`config.mk`:
```
export PLATFORM = ihp-sg13g2
export DESIGN_NAME = hazard_ctrl_mc
export DESIGN_NICKNAME = d
export VERILOG_FILES = /design/src/rtl/hazard_ctrl_mc.sv
export SDC_FILE = /design/constraint.sdc
export NUM_CORES = 1
export LEC_CHECK = 0
export BUFFER_PORTS_ARGS = -buffer_cell sg13g2_buf_4
export CAP_MARGIN = 20
export CORE_MARGIN = 25
export CORE_UTILIZATION = 34
export DETAILED_ROUTE_END_ITERATION = 7
export GPL_ROUTABILITY_DRIVEN = 0
export GPL_TIMING_DRIVEN = 0
export SLEW_MARGIN = 0
export SYNTH_ARGS = -nofsm -noshare
export SYNTH_HDL_FRONTEND = slang
export SYNTH_SLANG_ARGS = --single-unit
```
`constraint.sdc`:
```
create_clock -name clk -period 2 [get_ports clk]
set_input_delay 0 -clock clk [delete_from_list [all_inputs] [get_ports clk]]
set_output_delay 0 -clock clk [all_outputs]
set_load 0.02 [all_outputs]
```
`src/rtl/hazard_ctrl_mc.sv`:
```
// hazard_ctrl_mc: hazard control for the 5-stage pipeline.
// Provides EX operand forwarding, multi-cycle load-use stalls,
// branch/jump flushing and a whole-pipeline freeze while the data
// memory is busy.
// Optional build macro HAZARD_PERF_CNT_EN adds the stall_cycles and
// flush_events performance counters.
module hazard_ctrl_mc #(
  parameter int REG_AW          = 5,
  parameter int LOAD_USE_CYCLES = 1,
  parameter int CNT_W           = 32
) (
  input  logic              clk,
  input  logic              rst,
  input  logic [REG_AW-1:0] Rs1D,
  input  logic [REG_AW-1:0] Rs2D,
  input  logic [REG_AW-1:0] Rs1E,
  input  logic [REG_AW-1:0] Rs2E,
  input  logic [REG_AW-1:0] RdE,
  input  logic [REG_AW-1:0] RdM,
  input  logic [REG_AW-1:0] RdW,
  input  logic              MemReadE,
  input  logic              RegWriteM,
  input  logic              RegWriteW,
  input  logic              PCSrcE,
  input  logic              MemBusyM,
  output logic              StallF,
  output logic              StallD,
  output logic              StallE,
  output logic              StallM,
  output logic              FlushD,
  output logic              FlushE,
  output logic [1:0]        ForwardAE,
  output logic [1:0]        ForwardBE
`ifdef HAZARD_PERF_CNT_EN
  ,
  output logic [CNT_W-1:0]  stall_cycles,
  output logic [CNT_W-1:0]  flush_events
`endif
);

  // Out-of-range configurations are rejected at elaboration.
  if (LOAD_USE_CYCLES < 1 || LOAD_USE_CYCLES > 7 || CNT_W < 1) begin : g_bad_param
    $error("hazard_ctrl_mc: LOAD_USE_CYCLES must be 1..7 and CNT_W >= 1");
  end

  typedef enum logic [1:0] {
    IDLE       = 2'd0,
    LOAD_STALL = 2'd1,
    MEM_WAIT   = 2'd2
  } state_t;

  // Counter reload value: remaining stall cycles after the detect cycle.
  localparam logic [2:0] LU_INIT = 3'(LOAD_USE_CYCLES - 1);

  state_t     state, state_nx, state_eff;
  logic [2:0] lu_cnt, lu_cnt_nx;
  logic       lu;

  // Forward select for one EX source: the younger M result wins over W,
  // and x0 never forwards.
  function automatic logic [1:0] fwd_sel(
    input logic [REG_AW-1:0] rs,
    input logic [REG_AW-1:0] rdm,
    input logic              wem,
    input logic [REG_AW-1:0] rdw,
    input logic              wew
  );
    if (wem && (rdm != '0) && (rdm == rs))      fwd_sel = 2'b10;
    else if (wew && (rdw != '0) && (rdw == rs)) fwd_sel = 2'b01;
    else                                        fwd_sel = 2'b00;
  endfunction

  // Load in EX whose destination is read by the instruction in decode.
  assign lu = MemReadE && (RdE != '0) && ((RdE == Rs1D) || (RdE == Rs2D));

  // State and load-use counter register; reset abandons any stall.
  always_ff @(posedge clk) begin
    if (rst) begin
      state  <= IDLE;
      lu_cnt <= 3'd0;
    end else begin
      state  <= state_nx;
      lu_cnt <= lu_cnt_nx;
    end
  end

  // Next-state and stall/flush/forward decode, priority rst > busy > branch > load-use.
  always_comb begin
    state_nx  = state;
    lu_cnt_nx = lu_cnt;
    StallF    = 1'b0;
    StallD    = 1'b0;
    StallE    = 1'b0;
    StallM    = 1'b0;
    FlushD    = 1'b0;
    FlushE    = 1'b0;
    ForwardAE = 2'b00;
    ForwardBE = 2'b00;
    // MEM_WAIT resumes the interrupted state in the same cycle the memory
    // releases, so no dead cycle is inserted after the freeze.
    if (state == MEM_WAIT) state_eff = (lu_cnt != 3'd0) ? LOAD_STALL : IDLE;
    else                   state_eff = state;

    if (rst) begin
      state_nx  = IDLE;
      lu_cnt_nx = 3'd0;
    end else begin
      ForwardAE = fwd_sel(Rs1E, RdM, RegWriteM, RdW, RegWriteW);
      ForwardBE = fwd_sel(Rs2E, RdM, RegWriteM, RdW, RegWriteW);
      if (MemBusyM) begin
        // Freeze everything; a pending redirect stays in EX until release.
        StallF   = 1'b1;
        StallD   = 1'b1;
        StallE   = 1'b1;
        StallM   = 1'b1;
        state_nx = MEM_WAIT;
      end else if (state_eff == LOAD_STALL) begin
        if (PCSrcE) begin
          // The older branch kills the stalled consumer anyway.
          FlushD    = 1'b1;
          FlushE    = 1'b1;
          lu_cnt_nx = 3'd0;
          state_nx  = IDLE;
        end else begin
          StallF    = 1'b1;
          StallD    = 1'b1;
          FlushE    = 1'b1;
          lu_cnt_nx = lu_cnt - 3'd1;
          state_nx  = (lu_cnt <= 3'd1) ? IDLE : LOAD_STALL;
        end
      end else begin
        state_nx = IDLE;
        if (PCSrcE) begin
          FlushD = 1'b1;
          FlushE = 1'b1;
        end else if (lu) begin
          StallF    = 1'b1;
          StallD    = 1'b1;
          FlushE    = 1'b1;
          lu_cnt_nx = LU_INIT;
          state_nx  = (LU_INIT != 3'd0) ? LOAD_STALL : IDLE;
        end
      end
    end
  end

`ifdef HAZARD_PERF_CNT_EN
  // Performance counters, wrapping at their width.
  always_ff @(posedge clk) begin
    if (rst) begin
      stall_cycles <= '0;
      flush_events <= '0;
    end else begin
      stall_cycles <= stall_cycles + CNT_W'(StallF);
      flush_events <= flush_events + CNT_W'(FlushD);
    end
  end
`endif

endmodule

```
`ihp-sg13g2_excerpts/config.mk`:
```
# From ihp-sg13g2/config.mk (excerpt)
# The design's config.mk overrides what is set with ?=.
export DONT_USE_CELLS += \
sg13g2_lgcp_1 \
sg13g2_sighold \
sg13g2_slgcp_1 \
sg13g2_dfrbp_2
export IO_PLACER_V ?= Metal2
export IO_PLACER_H ?= Metal3
export CORE_MARGIN ?= 17.5
export PLACE_DENSITY ?= 0.65
export MIN_ROUTING_LAYER    ?= Metal2
export MAX_ROUTING_LAYER    ?= Metal5
```
`ihp-sg13g2_excerpts/tech.lef`:
```
# From ihp-sg13g2/lef/sg13g2_tech.lef (excerpt)
LAYER Metal2
  TYPE ROUTING ;
  DIRECTION VERTICAL ;
  PITCH 0.48 ;
  WIDTH 0.20 ;
END Metal2
LAYER Metal3
  TYPE ROUTING ;
  DIRECTION HORIZONTAL ;
  PITCH 0.42 ;
  WIDTH 0.20 ;
END Metal3
LAYER Metal4
  TYPE ROUTING ;
  DIRECTION VERTICAL ;
  PITCH 0.48 ;
  WIDTH 0.20 ;
END Metal4
LAYER Metal5
  TYPE ROUTING ;
  DIRECTION HORIZONTAL ;
  PITCH 0.42 ;
  WIDTH 0.20 ;
END Metal5
# From ihp-sg13g2/lef/sg13g2_stdcell.lef (excerpt)
SITE CoreSite
  CLASS CORE ;
  SIZE 0.48 BY 3.78 ;
END CoreSite
```
`ihp-sg13g2_excerpts/setRC.tcl`:
```
# From ihp-sg13g2/setRC.tcl (excerpt)
# Resistance in kohm and capacitance in pF, per um of wire. Final timing uses extracted values instead.
set_layer_rc -layer Metal2 -resistance 2.53519E-03 -capacitance 1.69121E-04
set_layer_rc -layer Metal3 -resistance 1.54329E-03 -capacitance 1.82832E-04
set_layer_rc -layer Metal4 -resistance 6.31424E-04 -capacitance 1.66454E-04
set_layer_rc -layer Metal5 -resistance 6.84051E-04 -capacitance 8.57431E-05
set_wire_rc -signal -resistance 2.07259E-03 -capacitance 1.73072E-04
set_wire_rc -clock -resistance 2.48603E-03 -capacitance 1.44812E-04
```
`ihp-sg13g2_excerpts/cells.lib`:
```
/* Parts of the Liberty data used for synthesis and timing (excerpt, values as in the source).
   Cells: for some kinds of gate, the type with the most instances after synthesis (run 1). It also
   covers part of the worst setup path after synthesis (run 1). Delay tables are given for some arcs
   of that path. The other tables are samples, cut to their first index points. Other cells,
   attributes and tables are omitted. */
/* ihp-sg13g2/lib/sg13g2_stdcell_typ_1p20V_25C.lib */
library (sg13g2_stdcell_typ_1p20V_25C) {
  delay_model : table_lookup;
  capacitive_load_unit (1,pf);
  leakage_power_unit : "1pW";
  time_unit : "1ns";
  voltage_unit : "1V";
  nom_temperature : 25;
  nom_voltage : 1.2;
  operating_conditions (sg13g2_stdcell_typ_1p20V_25C) {
    process : 1;
    temperature : 25;
    voltage : 1.2;
  }
  power_lut_template (POWER_7x7ds1) {
    variable_1 : input_transition_time;
    variable_2 : total_output_net_capacitance;
  }
  lu_table_template (TIMING_DELAY_7x7ds1) {
    variable_1 : input_net_transition;
    variable_2 : total_output_net_capacitance;
  }
  power_lut_template (passive_POWER_7x1ds1) {
    variable_1 : input_transition_time;
  }
  cell (sg13g2_a21oi_2) {
    area : 14.5152;
    pin (Y) {
      direction : "output";
      function : "!((A1*A2)+B1)";
      timing () {
        related_pin : "A1";
        timing_sense : negative_unate;
        timing_type : combinational;
        cell_fall (TIMING_DELAY_7x7ds1) {
          index_1 ("0.0186, 0.0966, 0.174, 0.3294, 0.6408, 1.263, 2.5074");
          index_2 ("0.001, 0.0468, 0.078, 0.1296, 0.216, 0.36, 0.6");
          values ( \
            "0.0360945, 0.133629, 0.197825, 0.303535, 0.480483, 0.774502, 1.26474", \
            "0.0637239, 0.17566, 0.240317, 0.346135, 0.522742, 0.817585, 1.30751", \
            "0.0806653, 0.212489, 0.280869, 0.38807, 0.564745, 0.85905, 1.34941", \
            "0.103948, 0.270867, 0.350547, 0.467041, 0.647822, 0.942339, 1.43191", \
            "0.136403, 0.357858, 0.45845, 0.598073, 0.801582, 1.10925, 1.60085", \
            "0.179835, 0.48178, 0.614215, 0.795996, 1.04603, 1.40259, 1.93011", \
            "0.237309, 0.647697, 0.831107, 1.07427, 1.40553, 1.85557, 2.48591" \
          );
        }
      }
    }
    pin (A1) {
      direction : "input";
      capacitance : 0.00581304;
    }
    pin (A2) {
      direction : "input";
      capacitance : 0.00608028;
    }
    pin (B1) {
      direction : "input";
      capacitance : 0.00564011;
    }
  }
  cell (sg13g2_and2_1) {
    area : 9.072;
    pin (X) {
      direction : "output";
      function : "(A*B)";
      timing () {
        related_pin : "B";
        timing_sense : positive_unate;
        timing_type : combinational;
        cell_fall (TIMING_DELAY_7x7ds1) {
          index_1 ("0.0186, 0.0966, 0.174, 0.3294, 0.6408, 1.263, 2.5074");
          index_2 ("0.001, 0.0234, 0.039, 0.0648, 0.108, 0.18, 0.3");
          values ( \
            "0.0614448, 0.117965, 0.153018, 0.210706, 0.306659, 0.466508, 0.732921", \
            "0.0973659, 0.155017, 0.190214, 0.247848, 0.344, 0.503835, 0.770086", \
            "0.120862, 0.179861, 0.215178, 0.272913, 0.36892, 0.528953, 0.795142", \
            "0.154212, 0.216689, 0.252002, 0.309939, 0.406068, 0.566132, 0.832455", \
            "0.199945, 0.269128, 0.304506, 0.362277, 0.458214, 0.618285, 0.88465", \
            "0.256306, 0.336777, 0.373573, 0.431159, 0.526749, 0.68673, 0.952606", \
            "0.325908, 0.424188, 0.463893, 0.524454, 0.62005, 0.77953, 1.04597" \
          );
        }
      }
    }
    pin (A) {
      direction : "input";
      capacitance : 0.00254256;
    }
    pin (B) {
      direction : "input";
      capacitance : 0.00253612;
    }
  }
  cell (sg13g2_dfrbpq_1) {
    area : 48.9888;
    cell_leakage_power : 510.516;
    pin (Q) {
      direction : "output";
      function : "IQ";
      timing () {
        related_pin : "CLK";
        timing_sense : non_unate;
        timing_type : rising_edge;
        cell_rise (TIMING_DELAY_7x7ds1) {
          index_1 ("0.0186, 0.0966, 0.174, 0.3294, 0.6408, 1.263, 2.5074");
          index_2 ("0.001, 0.0234, 0.039, 0.0648, 0.108, 0.18, 0.3");
          values ( \
            "0.156312, 0.221556, 0.264872, 0.336742, 0.456284, 0.655461, 0.98727", \
            "0.193883, 0.259702, 0.303134, 0.374646, 0.494267, 0.693571, 1.02603", \
            "0.219552, 0.28525, 0.328671, 0.400172, 0.519756, 0.718981, 1.05283", \
            "0.258003, 0.323679, 0.367198, 0.438686, 0.558207, 0.75734, 1.0894", \
            "0.313349, 0.378983, 0.422406, 0.494019, 0.613563, 0.812697, 1.14462", \
            "0.389671, 0.455303, 0.498808, 0.570266, 0.689911, 0.889149, 1.22102", \
            "0.492522, 0.55849, 0.601935, 0.673454, 0.793027, 0.992345, 1.32417" \
          );
        }
      }
    }
    pin (CLK) {
      direction : "input";
      capacitance : 0.00276968;
      internal_power () {
        rise_power (passive_POWER_7x1ds1) {
          index_1 ("0.0186, 0.0966");
          values ( \
            "0.0110468, 0.0106605" \
          );
        }
      }
    }
    pin (D) {
      direction : "input";
      capacitance : 0.00141962;
    }
    pin (RESET_B) {
      direction : "input";
      capacitance : 0.00508666;
    }
    ff (IQ,IQN) {
      clear : "RESET_B'";
      clocked_on : "CLK";
      next_state : "D";
    }
  }
  cell (sg13g2_nor2_1) {
    area : 7.2576;
    cell_leakage_power : 82.9235;
    pin (Y) {
      direction : "output";
      function : "!(A+B)";
    }
    pin (A) {
      direction : "input";
      capacitance : 0.00304068;
    }
    pin (B) {
      direction : "input";
      capacitance : 0.00291906;
    }
  }
  cell (sg13g2_o21ai_1) {
    area : 9.072;
    cell_leakage_power : 126.64;
    pin (Y) {
      direction : "output";
      function : "!((A1+A2)*B1)";
    }
    pin (A1) {
      direction : "input";
      capacitance : 0.00337155;
    }
    pin (A2) {
      direction : "input";
      capacitance : 0.0033406;
    }
    pin (B1) {
      direction : "input";
      capacitance : 0.00320963;
    }
  }
  cell (sg13g2_xor2_1) {
    area : 14.5152;
    cell_leakage_power : 184.817;
    pin (X) {
      direction : "output";
      function : "(A^B)";
      internal_power () {
        related_pin : "B";
        rise_power (POWER_7x7ds1) {
          index_1 ("0.0186, 0.0966");
          index_2 ("0.001, 0.0234, 0.039");
          values ( \
            "0.00742155, 0.00698425, 0.00675817", \
            "0.00669373, 0.00663575, 0.00648968" \
          );
        }
      }
    }
    pin (A) {
      direction : "input";
      capacitance : 0.00574527;
    }
    pin (B) {
      direction : "input";
      capacitance : 0.00513561;
    }
  }
}
```
After elaboration in Yosys (flattened, before gate mapping)
Index checks and enable logic that the tools add are counted.
{"block": "op_classes", "n_eq_ne": 9, "order_cmp": 1, "addsub": 1, "muxes": 31, "reduce_logical": 16, "bitwise_logic": 2}
{"operator": "5-bit == test", "n": 6}
{"operator": "1-bit 2-to-1 mux", "n": 20}
{"operator": "5-bit nonzero test", "n": 3}
{"operator": "2-bit 2-to-1 mux", "n": 7}
{"operator": "3-bit 2-to-1 mux", "n": 4}
{"operator": "1-bit logical AND", "n": 8}
{"operator": "4-bit OR reduction", "n": 1}
{"operator": "3-bit by 1-bit less-or-equal comparator with 1-bit output (second input constant)", "n": 1}
{"operator": "3-bit AND reduction", "n": 1}
{"operator": "3-bit nonzero test", "n": 1}
{"operator": "3-bit by 1-bit subtractor with 3-bit output (second input constant)", "n": 1}
{"operator": "2-bit by 1-bit == test with 1-bit output (second input constant)", "n": 1}
{"operator": "2-bit == test (second input constant)", "n": 1}
{"operator": "2-bit by 1-bit inequality test with 1-bit output (second input constant)", "n": 1}
{"operator": "1-bit inverter", "n": 2}
{"operator": "2-bit nonzero test", "n": 1}
{"operator": "1-bit logical OR", "n": 1}
{"block": "word_totals", "out_inout_bits": 10, "wordCells": 63, "in_bits": 42, "ff_bits": 5}

Logic depth before layout (Yosys ltp)
Gate-level depths: netlist (run 1).
{"block": "logic_depth", "depth_word": 8, "depth_mapped": 6, "mapped_depth_nobuf": 5}

Least setup slack after synthesis (run 1)
OpenSTA, ideal clock, no wires.
{"block": "synth_path", "kind": "reg-to-output", "startpoint": "reg state[1]", "endpoint": "out StallF", "path_stages_with_launch": 6, "path_buffers": 1, "path_slack_ps": 1010, "t_arrival_ps": 990, "t_required_ps": 2000, "cell_sequence": "dfrbpq_1 -> nor2b_1 -> a21oi_2 -> and2_1 -> a221oi_1 -> buf_1"}
{"block": "synth_between", "elab_chain_len": 6}
{"item": "start: declaration", "line": "55", "source": "state_t state, state_nx, state_eff;"}
{"item": "start signal: assignment", "line": "82", "source": "state <= state_nx;"}
{"item": "2-bit == test", "line": "101", "source": "if (state == MEM_WAIT) state_eff = (lu_cnt != 3'd0) ? LOAD_STALL : IDLE;"}
{"item": "2-bit 2-to-1 mux (*)", "line": "101"}
{"item": "2-bit by 1-bit == test with 1-bit output (*)", "line": "117", "source": "end else if (state_eff == LOAD_STALL) begin"}
{"item": "1-bit 2-to-1 mux (*) (3 in series)"}
{"item": "end: declaration", "line": "26", "source": "output logic StallF,"}
Mark *: on every way between the ends. The rest lies on a longest branch, timed or not.

Worst setup path after layout (run 1)
{"block": "layout_path", "startpoint": "reg lu_cnt[0]", "endpoint": "out StallF"}
{"block": "layout_between", "elab_chain_len": 7}
{"item": "start: declaration", "line": "56", "source": "logic [2:0] lu_cnt, lu_cnt_nx;"}
{"item": "start signal: assignment", "line": "83", "source": "lu_cnt <= lu_cnt_nx;"}
{"item": "3-bit nonzero test", "line": "101"}
{"item": "1-bit 2-to-1 mux", "line": "101"}
{"item": "2-bit 2-to-1 mux", "line": "101"}
{"item": "2-bit by 1-bit == test with 1-bit output", "line": "117"}
{"item": "1-bit 2-to-1 mux", "line": "117"}
{"item": "1-bit 2-to-1 mux", "line": "110", "source": "if (MemBusyM) begin"}
{"item": "1-bit 2-to-1 mux", "line": "104", "source": "if (rst) begin"}
No other way between the ends.

Cells and area after synthesis (run 1), for the excerpt's cell types
{"cell_type": "xor2_1", "n": 24, "area_um2": 348.4}
{"cell_type": "nor2_1", "n": 11, "area_um2": 79.8}
{"cell_type": "o21ai_1", "n": 6, "area_um2": 54.4}
{"cell_type": "dfrbpq_1", "n": 5, "area_um2": 244.9}
{"cell_type": "and2_1", "n": 2, "area_um2": 18.1}
{"cell_type": "a21oi_2", "n": 1, "area_um2": 14.5}
{"cell_type": "other types (19)", "n": 53, "area_um2": 567.8}
{"cell_type": "total", "n": 102, "area_um2": 1328.0}

Worst setup path after synthesis (run 1), arc by arc
OpenSTA, ideal clock, no wires.
{"block": "synth_path_start", "kind": "reg-to-output", "launch_clk_at_ns": 0.0000}
{"cell_type": "dfrbpq_1", "arc": "CLK->Q", "edge_in_out": "rise->rise", "input_transition_ns": 0.0000, "load_pF": 0.0053, "cell_delay_ns": 0.1598}
{"cell_type": "nor2b_1", "arc": "B_N->Y", "edge_in_out": "rise->rise", "input_transition_ns": 0.0336, "load_pF": 0.0088, "cell_delay_ns": 0.1239}
{"cell_type": "a21oi_2", "arc": "A1->Y", "edge_in_out": "rise->fall", "input_transition_ns": 0.0912, "load_pF": 0.0222, "cell_delay_ns": 0.1132}
{"cell_type": "and2_1", "arc": "B->X", "edge_in_out": "fall->fall", "input_transition_ns": 0.0913, "load_pF": 0.0030, "cell_delay_ns": 0.1000}
{"cell_type": "a221oi_1", "arc": "B2->Y", "edge_in_out": "fall->rise", "input_transition_ns": 0.0229, "load_pF": 0.0223, "cell_delay_ns": 0.2987}
{"cell_type": "buf_1", "arc": "A->X", "edge_in_out": "rise->rise", "input_transition_ns": 0.3426, "load_pF": 0.0200, "cell_delay_ns": 0.1940}
{"block": "synth_path_end", "t_arrival_ns": 0.9897, "t_required_ns": 2.0000, "path_slack_ns": 1.0103}

==> results of run 1 <==
==> worst paths after layout <==
check	from	to	slack, ns	cells past startpoint
worst min register to register	lu_cnt[2]	lu_cnt[2]	0.34	2
worst max register to register	lu_cnt[0]	lu_cnt[1]	1.04	5
worst max-delay path	lu_cnt[0]	StallF	0.87	6
worst min-delay path	PCSrcE	state[0]	0.01	2
==> cells by family after synthesis <==
family	after synthesis	share of synthesized area, %
xor+xnor	30	32.8
compound gates	14	11.2
buf+inv	6	3.42
flops	5	18.4
simple gates	46	33.6
other cells	1	0.546
==> layer usage <==
metal	GRT usage, %	share of wire (%)	vias up
Metal4	0	1.6	0
Metal2	12.1	56	379
Metal3	7.07	43	9
Metal1	-	-	471
Metal5	0	0	-
==> through the flow <==
step	area [sq um]	hold WS, ns
2_1_floorplan	1360	0.0607
3_3_place_gp	2100	0.160
3_5_place_dp	2100	0.161
4_1_cts	2140	0.0108
5_1_grt	2140	0.00777
6_report	2140	0.0135
==> flip-flops by register name, summed over array words and instances (netlist names) <==
signal / cells
state: 2
lu_cnt: 3
==> report_power, final <==
group          switching (mW)  internal, mW
sequential           0.000217         0.136
clock                  0.0242        0.0309
combinational          0.0492        0.0737
total                  0.0736         0.241
==> layout make-up <==
class	count	area share [%]
clock buffers	3	1.27
flip-flops and latches	5	11.5
clock inverters	1	0.255
plain buffers	3	1.36
multi-input cells	90	48.2
repair buffers	52	35.0
inverters	3	0.764
tie cells	5	1.70
==> worst register-to-register path, stage by stage (launching register included) <==
cell	delay (ns)
dfrbpq_1	0.22
or3_2	0.19
a21oi_2	0.15
nand2b_1	0.11
a22oi_1	0.06
nor3_1	0.10
==> Yosys cell counts, types with 2 or more instances <==
master,n
buf_1,2
nand3_1,3
dfrbpq_1,5
nor2b_1,8
xnor2_1,6
inv_1,3
o21ai_1,6
and2_1,2
or4_1,5
xor2_1,24
nor3_1,5
a221oi_1,2
nor4_1,5
nor2_1,11
a22oi_1,3
a21oi_1,2
nand2b_1,2
==> impl_results.md, run 1 <==
- Share of layout cells above drive strength 1: 36.4%
- Least-Margin Pin Slew: 0.192 ns
- Total power: 0.314 mW
- Crit start category: flip-flop
- Sequential fraction of the synthesis area: 18.4%
- DR WL Metal3: 1.76 mm
- Fin. max-slew vios: 0
- Initial antenna violation count: 0
- Cell at the slowest stage of the critical path: dfrbpq_1
- Layout area overhead: 60.9%
- Max IR drop VDD: 0.831 mV
- Average size of a mapped cell: 13.0 sq um
- Num Clock Sinks: 5
- Top Family by Delay on Critical Path: compound AO/OA/AOI/OAI gates
- Via Count: 859
- Fin util: 57.1%
- Post-Route WL: 4.13 mm
- # Taps: 0
- Metal4 WL post-DR: 66 um
- CTS tree: done
- DR pass1 iterations: 4
- Via-per-instance ratio: 5.30
- Port bufs: 51
- Area leader, netlist: xor2_1
- CTS Buf Count: 3
- Max-slew headroom at the worst pin: 92.3%
- Placed cell count: 158
- Setup ws final: 0.874 ns
- Routed len/inst: 25.5 um
- Fmax: 0.888 GHz
- H-tree depth: 1
- Crit path buffers/inverters: 2
- Status: finished, final reports clean
- Min Tclk post-route: 1.13 ns
- RSZ-0062 raised after global routing: false
- Clk Tree Root Cell: buf_2
- Worst Skew: 0.00310 ns
- Gr ovfl total: 0
- Yosys cell types: 25
- Crit-path max cell delay: 0.23 ns
- Max Buffers Root-to-Sink: 2
- Initial core utilization: 35.5%
- Largest net degree at the start of global routing: 9
- CP Cell Sequence: or3_2 > a21oi_2 > and2_1 > a221oi_1 > buf_1 > buf_4
- First-pass GRT wire length: 6.35 mm
- Dpl ws: 0.941 ns
- Pwr per Cell Area: 147 mW/mm^2
- Vias in the first global route: 918
- Synth Flop Type: dfrbpq_1
- Layout net count: 205
- CTS clock-pin slew for the worst setup and hold paths: 0.04 ns
- Pleak: 112 nW
- Final ANT Viol Nets: 0
- Metal2 WL: 2.30 mm
- Final Non-Filler Cells: 162
- Horiz. Die Dim: 113 um
- Core area: 0.00374 sq mm
- Fillers: 232
- Largest cells by area after synthesis: xor2_1, dfrbpq_1, xnor2_1
- Max Cap Violations: 0
- Yosys warnings: 1
- Max-fanout violation count: 0
- Setup TNS Final: 0 ns
- Share of the synthesized area in the top cell type: 26.2%
- Drt initial violations: 55
- Most common cell after layout, fill and taps aside: buf_4
- Setup violators final: 0
- Die Ht: 113 um
- Crit path kind: flip-flop to output pin
- #FFs+latches synth: 5
- Worst setup EP type: output pin
- DP HPWL: 3.76 mm
- Cells after synthesis: 102
- Final hold vios: 0
- Global Route Usage Sum: 4.65%
- Setup bufs post-CTS: 0
- Req. time, crit path: 2.00 ns
- Crit share post-route: 56.3%
- Num rows: 16
- ANT cells: 0
- Storage element area: 245 sq um
- CP Max Fanout: 8
- Worst skew pair latency: 0.14 ns
- Die ar.: 0.0127 sq mm
- Most frequent cells in the layout: buf_4, xor2_1, nor2_1
- Top Ports: 52
- Hold-fix buffers, CTS: 0
- Critical Path AT: 1.13 ns
- Resize count post-CTS: 0
- Netlist Area Pre-Place: 0.00133 sq mm
- Multi-input logic area: 0.00103 sq mm
- Hold WC Path Type: input port to flip-flop
- DRC errors left: 0
Power figures use the tool's default switching activity.
==> inputs of run 2 (changes only) <==
--- a/config.mk
+++ b/config.mk
@@ -12,6 +12,7 @@
 export DETAILED_ROUTE_END_ITERATION = 7
 export GPL_ROUTABILITY_DRIVEN = 0
 export GPL_TIMING_DRIVEN = 0
+export PLACE_DENSITY = 0.66
 export SLEW_MARGIN = 0
 export SYNTH_ARGS = -nofsm -noshare
 export SYNTH_HDL_FRONTEND = slang
==> constraint.sdc (replaced) <==
create_clock -name clk -period 0.91 [get_ports clk]
set_input_delay 0 -clock clk [delete_from_list [all_inputs] [get_ports clk]]
set_output_delay 0 -clock clk [all_outputs]
set_load 0.02 [all_outputs]
==> impl_results.md, run 2 (synthesis results as in run 1) <==
- Status: finished, violations left (was finished, final reports clean)
- Failing checks: negative setup slack
- Sw Ratio: 23.1% (was 23.4%)
- Routed len/inst: 25.2 um (was 25.5 um)
- Worst setup EP type: output pin (unchanged)
- Least-Margin Pin Slew: 0.232 ns (was 0.192 ns)
- Layout area overhead: 73.0% (was 60.9%)
- CTS clock-pin slew for the worst setup and hold paths: 0.03 ns (was 0.04 ns)
- Clk Tree Root Cell: buf_2 (unchanged)
- RSZ-0062 raised after global routing: true (was false)
- RR Endpoint: lu_cnt[1] (unchanged)
- Max Cap Violations: 0 (unchanged)
- CTS tree: done (unchanged)
- Max-slew headroom at the worst pin: 90.7% (was 92.3%)
- Max reg flops: 3 (unchanged)
- Max Buffers Root-to-Sink: 2 (unchanged)
- Setup TNS Final: -0.195 ns (was 0 ns)
- Reg2reg start: lu_cnt[1] (was lu_cnt[0])
- Fin util: 61.3% (was 57.1%)
- Most common cell after layout, fill and taps aside: buf_4 (unchanged)
- Final ANT Viol Nets: 0 (unchanged)
- CTS Buf Count: 3 (unchanged)
- Core area: 0.00374 sq mm (unchanged)
- Global Route Usage Sum: 4.61% (was 4.65%)
- Num rows: 16 (unchanged)
- Final hold vios: 0 (unchanged)
- Via Count: 879 (was 859)
- Critical Path AT: 1.00 ns (was 1.13 ns)
- Largest regs: lu_cnt: 3 flops, state: 2 flops (unchanged)
- Post-Route WL: 4.39 mm (was 4.13 mm)
- Crit-path max cell delay: 0.18 ns (was 0.23 ns)
- Min Tclk post-route: 0.996 ns
- Num Clock Sinks: 5 (unchanged)
- Initial antenna violation count: 0 (unchanged)
- DP HPWL: 3.82 mm (was 3.76 mm)
- Hold WC Path Type: input port to flip-flop (unchanged)
- Layout net count: 217 (was 205)
- Crit path launch: state[1] (was lu_cnt[0])
- DR pass1 iterations: 4 (unchanged)
- H-tree depth: 1 (unchanged)
- First-pass GRT wire length: 6.27 mm (was 6.35 mm)
- Largest Register: lu_cnt (unchanged)
- Crit path kind: flip-flop to output pin (unchanged)
- Sequential Power Share: 43.2% (was 43.4%)
- Share of layout cells above drive strength 1: 40.2% (was 36.4%)
- Req. time, crit path: 0.91 ns (was 2.00 ns)
- CP Cell Sequence: nor2b_2 > a21oi_2 > and2_1 > a221oi_1 > buf_2 > buf_8 (was or3_2 > a21oi_2 > and2_1 > a221oi_1 > buf_1 > buf_4)
- Hold-fix buffers, CTS: 0 (unchanged)
- Pwr per Cell Area: 304 mW/mm^2 (was 147 mW/mm^2)
- Clock share of power: 17.0% (was 17.5%)
- ANT cells: 0 (unchanged)
- Max IR drop VDD: 0.947 mV (was 0.831 mV)
- Combinational Power Share: 39.8% (was 39.1%)
- Worst Skew: 0.000491 ns (was 0.00310 ns)
- Crit share post-route: 109%
- Fmax: 1.00 GHz
- P_sw: 0.161 mW (was 0.0736 mW)
- Fin. max-slew vios: 0 (unchanged)
- Setup ws final: -0.0857 ns (was 0.874 ns)
- # Taps: 0 (unchanged)
- Worst skew pair latency: 0.14 ns (about the same)
- Die Ht: 113 um (unchanged)
- Max-fanout violation count: 0 (unchanged)
- Initial core utilization: 35.5% (unchanged)
- Most frequent cells in the layout: buf_4, xor2_1, buf_1 (was buf_4, xor2_1, nor2_1)
- Drt initial violations: 50 (was 55)
- Gr ovfl total: 0 (unchanged)
- Vias in the first global route: 888 (was 918)
- Cell at the slowest stage of the critical path: dfrbpq_2 (was dfrbpq_1)
- Crit start category: flip-flop (unchanged)
- Critical Path Sink: StallF (unchanged)
- Internal: 0.537 mW (was 0.241 mW)
- Top Ports: 52 (unchanged)
- Worst reg-to-reg setup slack: -0.02 ns (was 1.04 ns)
- Via-per-instance ratio: 5.05 (was 5.30)
- DRC errors left: 0 (unchanged)
- Largest net degree at the start of global routing: 9 (unchanged)
- Total power: 0.698 mW (was 0.314 mW)
- Port bufs: 51 (unchanged)
- CP Max Fanout: 2 (was 8)
- R2R depth: 6 (was 5)
- Die ar.: 0.0127 sq mm (unchanged)
- Setup violators final: 5 (was 0)
- Horiz. Die Dim: 113 um (unchanged)
- Pleak: 108 nW (was 112 nW)
run 2: per-layer routing:
layer / share of wire [%] / up-vias / global-route usage (%) / routed length (um)
Metal5: 0 / - / 0 / 0
Metal1: - / 502 / - / -
Metal4: 1.1 / 0 / 0 / 48
Metal3: 41 / 10 / 7.02 / 1780
Metal2: 58 / 367 / 12.0 / 2560
run 2: worst min-delay path by stage:
stage                      start  endpoint  slack, ns  cells after the start
final                     PCSrcE  state[0]       0.01                      2
after global routing      PCSrcE  state[0]       0.01                      2
after CTS                 PCSrcE  state[0]       0.01                      2
after detailed placement  PCSrcE  state[0]       0.16                      2
after global placement    PCSrcE  state[0]       0.16                      2
after floorplan           PCSrcE  state[0]       0.06                      1
run 2: cell type report:
cell class | instances | area (sq um)
Fill cell | 216 | 1450
Multi-Input combinational cell | 90 | 1050
Timing Repair Buffer | 64 | 876
Sequential cell | 5 | 252
Tie cell | 5 | 36.3
Buffer | 3 | 30.8
Clock buffer | 3 | 27.2
Inverter | 3 | 16.3
Clock inverter | 1 | 5.44
run 2: metrics by stage:
step | area, sq um | instances | setup WS (ns) | hold slack (ns)
after floorplan | 1370 | 106 | -0.0465 | 0.0607
after global placement | 2110 | 157 | -0.103 | 0.161
after detailed placement | 2110 | 158 | -0.127 | 0.159
after CTS | 2200 | 167 | -0.0853 | 0.0122
after global routing | 2300 | 174 | -0.150 | 0.0134
final | 2300 | 174 | -0.0857 | 0.0111
run 2: what timing repair did:
action,CTS,global route
gates resized for setup,3,7
setup endpoints to repair,5,7
setup buffers,5,7
pin swaps,3,5
run 2: critical path: cells and delay by family (launching register included):
kind            cells  cell delay [ns]
simple gates        2             0.20
buf+inv             2             0.22
compound gates      2             0.26
flops               1             0.18
run 2: power groups by stage:
stage                     registers, mW  clock network [mW]  logic (mW)
after global routing              0.301               0.134       0.301
after floorplan                   0.303                   0       0.111
final                             0.301               0.119       0.278
after detailed placement          0.303                   0       0.269
after CTS                         0.300               0.119       0.274
after global placement            0.303                   0       0.263
==> inputs of run 3 (changes only) <==
--- a/config.mk
+++ b/config.mk
@@ -7,9 +7,9 @@
 export LEC_CHECK = 0
 export BUFFER_PORTS_ARGS = -buffer_cell sg13g2_buf_4
 export CAP_MARGIN = 20
-export CORE_MARGIN = 25
-export CORE_UTILIZATION = 34
+export CORE_AREA = 25 25 88 91
 export DETAILED_ROUTE_END_ITERATION = 7
+export DIE_AREA = 0 0 113 116
 export GPL_ROUTABILITY_DRIVEN = 0
 export GPL_TIMING_DRIVEN = 0
 export PLACE_DENSITY = 0.66
==> impl_results.md, run 3 (synthesis results as in run 1) <==
- Worst Skew: 0.00248 ns (was 0.000491 ns)
- Most frequent cells in the layout: buf_4, xor2_1, buf_1 (unchanged)
- Req. time, crit path: 0.93 ns (was 0.91 ns)
- Layout net count: 217 (unchanged)
- Setup violators final: 6 (was 5)
- Hold WC Path Type: input port to flip-flop (unchanged)
- Crit start category: flip-flop (unchanged)
- Failing checks: negative setup slack (unchanged)
- Max IR drop VDD: 0.797 mV (was 0.947 mV)
- Worst reg-to-reg setup slack: -0.08 ns (was -0.02 ns)
- Largest net degree at the start of global routing: 9 (unchanged)
- Initial core utilization: 33.1% (was 35.5%)
- Sw Ratio: 23.8% (was 23.1%)
- Pleak: 124 nW (was 108 nW)
- RR Endpoint: lu_cnt[1] (unchanged)
- Min Tclk post-route: 0.985 ns (was 0.996 ns)
- Port bufs: 51 (unchanged)
- Largest regs: lu_cnt: 3 flops, state: 2 flops (unchanged)
- DRC errors left: 0 (unchanged)
- CTS tree: done (unchanged)
- Via Count: 884 (was 879)
- Vias in the first global route: 930 (was 888)
- Fmax: 1.01 GHz (was 1.00 GHz)
- Internal: 0.538 mW (was 0.537 mW)
- Clk Tree Root Cell: buf_2 (unchanged)
- DR WL Metal3: 1.73 mm (was 1.78 mm)
- Horiz. Die Dim: 113 um (about the same)
- DR top layer: Metal4 (unchanged)
- Routed len/inst: 25.4 um (was 25.2 um)
- Gr ovfl total: 0 (unchanged)
- Num Clock Sinks: 5 (unchanged)
- Die Ht: 116 um (was 113 um)
- Crit path kind: flip-flop to flip-flop (was flip-flop to output pin)
- Max-slew headroom at the worst pin: 92.1% (was 90.7%)
- Max-fanout violation count: 0 (unchanged)
- Die ar.: 0.0131 sq mm (was 0.0127 sq mm)
- # Taps: 0 (unchanged)
- Design area: 0.00230 sq mm (about the same)
- Placed cell count: 158 (unchanged)
- DP HPWL: 3.84 mm (was 3.82 mm)
- First-pass GRT wire length: 6.66 mm (was 6.27 mm)
- Sequential Power Share: 42.6% (was 43.2%)
- Setup ws final: -0.0755 ns (was -0.0857 ns)
- Final ANT Viol Nets: 0 (unchanged)
- Num rows: 17 (was 16)
- Max reg flops: 3 (unchanged)
- Most common cell after layout, fill and taps aside: buf_4 (unchanged)
- Final hold vios: 0 (unchanged)
- Placed Instance Area: 0.00211 sq mm (unchanged)
- H-tree depth: 1 (unchanged)
- Final Non-Filler Cells: 174 (unchanged)
- Crit share post-route: 108% (was 109%)
- Via-per-instance ratio: 5.08 (was 5.05)
- Metal2 WL: 2.64 mm (was 2.56 mm)
- Worst setup EP type: flip-flop (was output pin)
- Largest Register: lu_cnt (unchanged)
- Top Ports: 52 (unchanged)
- Combinational Power Share: 40.0% (was 39.8%)
- RSZ-0062 raised after global routing: true (unchanged)
- Drt initial violations: 35 (was 50)
- Critical Path AT: 1.00 ns (about the same)
- Metal4 WL post-DR: 44 um (was 48 um)
- CP Max Fanout: 5 (was 2)
- WHS Endpoint: state[0] (unchanged)
- Initial antenna violation count: 0 (unchanged)
- Share of layout cells above drive strength 1: 42.5% (was 40.2%)
- Pwr per Cell Area: 307 mW/mm^2 (was 304 mW/mm^2)
- Post-Route WL: 4.42 mm (was 4.39 mm)
- Worst hold start: PCSrcE (unchanged)
- CTS Buf Count: 3 (unchanged)
- CTS clock-pin slew for the worst setup and hold paths: 0.04 ns (was 0.03 ns)
- WHS Path Cells: 2 (unchanged)
- ANT cells: 0 (unchanged)
- Worst skew pair latency: 0.14 ns (about the same)
- Core area: 0.00401 sq mm (was 0.00374 sq mm)
- Global Route Usage Sum: 4.70% (was 4.61%)
- DR pass1 iterations: 4 (unchanged)
- Layout area overhead: 73.2% (was 73.0%)
- Least-Margin Pin Slew: 0.197 ns (was 0.232 ns)
- R2R depth: 7 (was 6)
- Max Buffers Root-to-Sink: 2 (unchanged)
- Max Cap Violations: 0 (unchanged)
- Fin. max-slew vios: 0 (unchanged)
- Hold-fix buffers, CTS: 0 (unchanged)
- Reg2reg start: lu_cnt[2] (was lu_cnt[1])
- Status: finished, violations left (unchanged)
- Clock share of power: 17.4% (was 17.0%)
- P_sw: 0.168 mW (was 0.161 mW)
[run 3: changes by cell type in the layout (fill, tap and decap cells not counted)]
cell and change:
a21oi_1 -1, a21oi_2 +1, buf_2 +1, buf_8 -1
dfrbpq_1 -1, dfrbpq_2 +1, nor3_1 -3, nor3_2 +3
nor4_1 +1, nor4_2 -1
[run 3: worst max path at each step]
stage	from	end	slack, ns	cells past startpoint
6_report	lu_cnt[2]	lu_cnt[1]	-0.08	7
3_5_place_dp	RdE[1]	StallF	-0.09	8
3_3_place_gp	RdE[1]	StallF	-0.08	8
2_1_floorplan	state[1]	StallF	-0.05	5
4_1_cts	state[1]	StallF	-0.09	6
5_1_grt	state[1]	StallF	-0.14	6
[run 3: power groups by stage]
stage          sequential (mW)  clock [mW]  combinational [mW]
2_1_floorplan            0.303           0               0.111
3_3_place_gp             0.303           0               0.263
3_5_place_dp             0.303           0               0.270
4_1_cts                  0.301       0.125               0.276
5_1_grt                  0.301       0.141               0.305
6_report                 0.301       0.123               0.283
[run 3: final cells by class]
type / count / area [sq um]
clock inverters: 1 / 5.44
plain buffers: 3 / 30.8
multi-input cells: 90 / 1070
clock buffers: 3 / 27.2
repair buffers: 64 / 862
flip-flops and latches: 5 / 254
inverters: 3 / 16.3
tie cells: 5 / 36.3
fillers: 234 / 1710
[run 3: critical path: stages (launching register included)]
cell	delay [ns]
dfrbpq_2	0.18
or3_2	0.18
a21oi_2	0.09
buf_2	0.10
buf_8	0.07
nand2b_1	0.06
a22oi_1	0.08
nor3_2	0.08
[run 3: layer usage]
metal   global-route usage [%]  up-vias
Metal1                       -      495
Metal2                    12.6      375
Metal3                    6.80       14
Metal4                       0        0
Metal5                       0        -
[run 3: what timing repair did]
item	CTS	global route
resized for setup	6	7
setup endpoints to repair	6	6
setup buffers	9	3
pin swaps	3	8
[run 3: metrics by stage]
stage	worst slack (ns)	util, %	setup TNS [ns]	hold slack, ns	total power [mW]
after floorplan	-0.0465	-	-0.0465	0.0607	0.414
after global placement	-0.0797	52.5	-0.136	0.160	0.566
after detailed placement	-0.0896	52.7	-0.182	0.159	0.573
after CTS	-0.0880	55.7	-0.282	0.00797	0.702
after global routing	-0.145	57.4	-0.596	0.0126	0.747
final	-0.0755	57.4	-0.245	0.0159	0.707
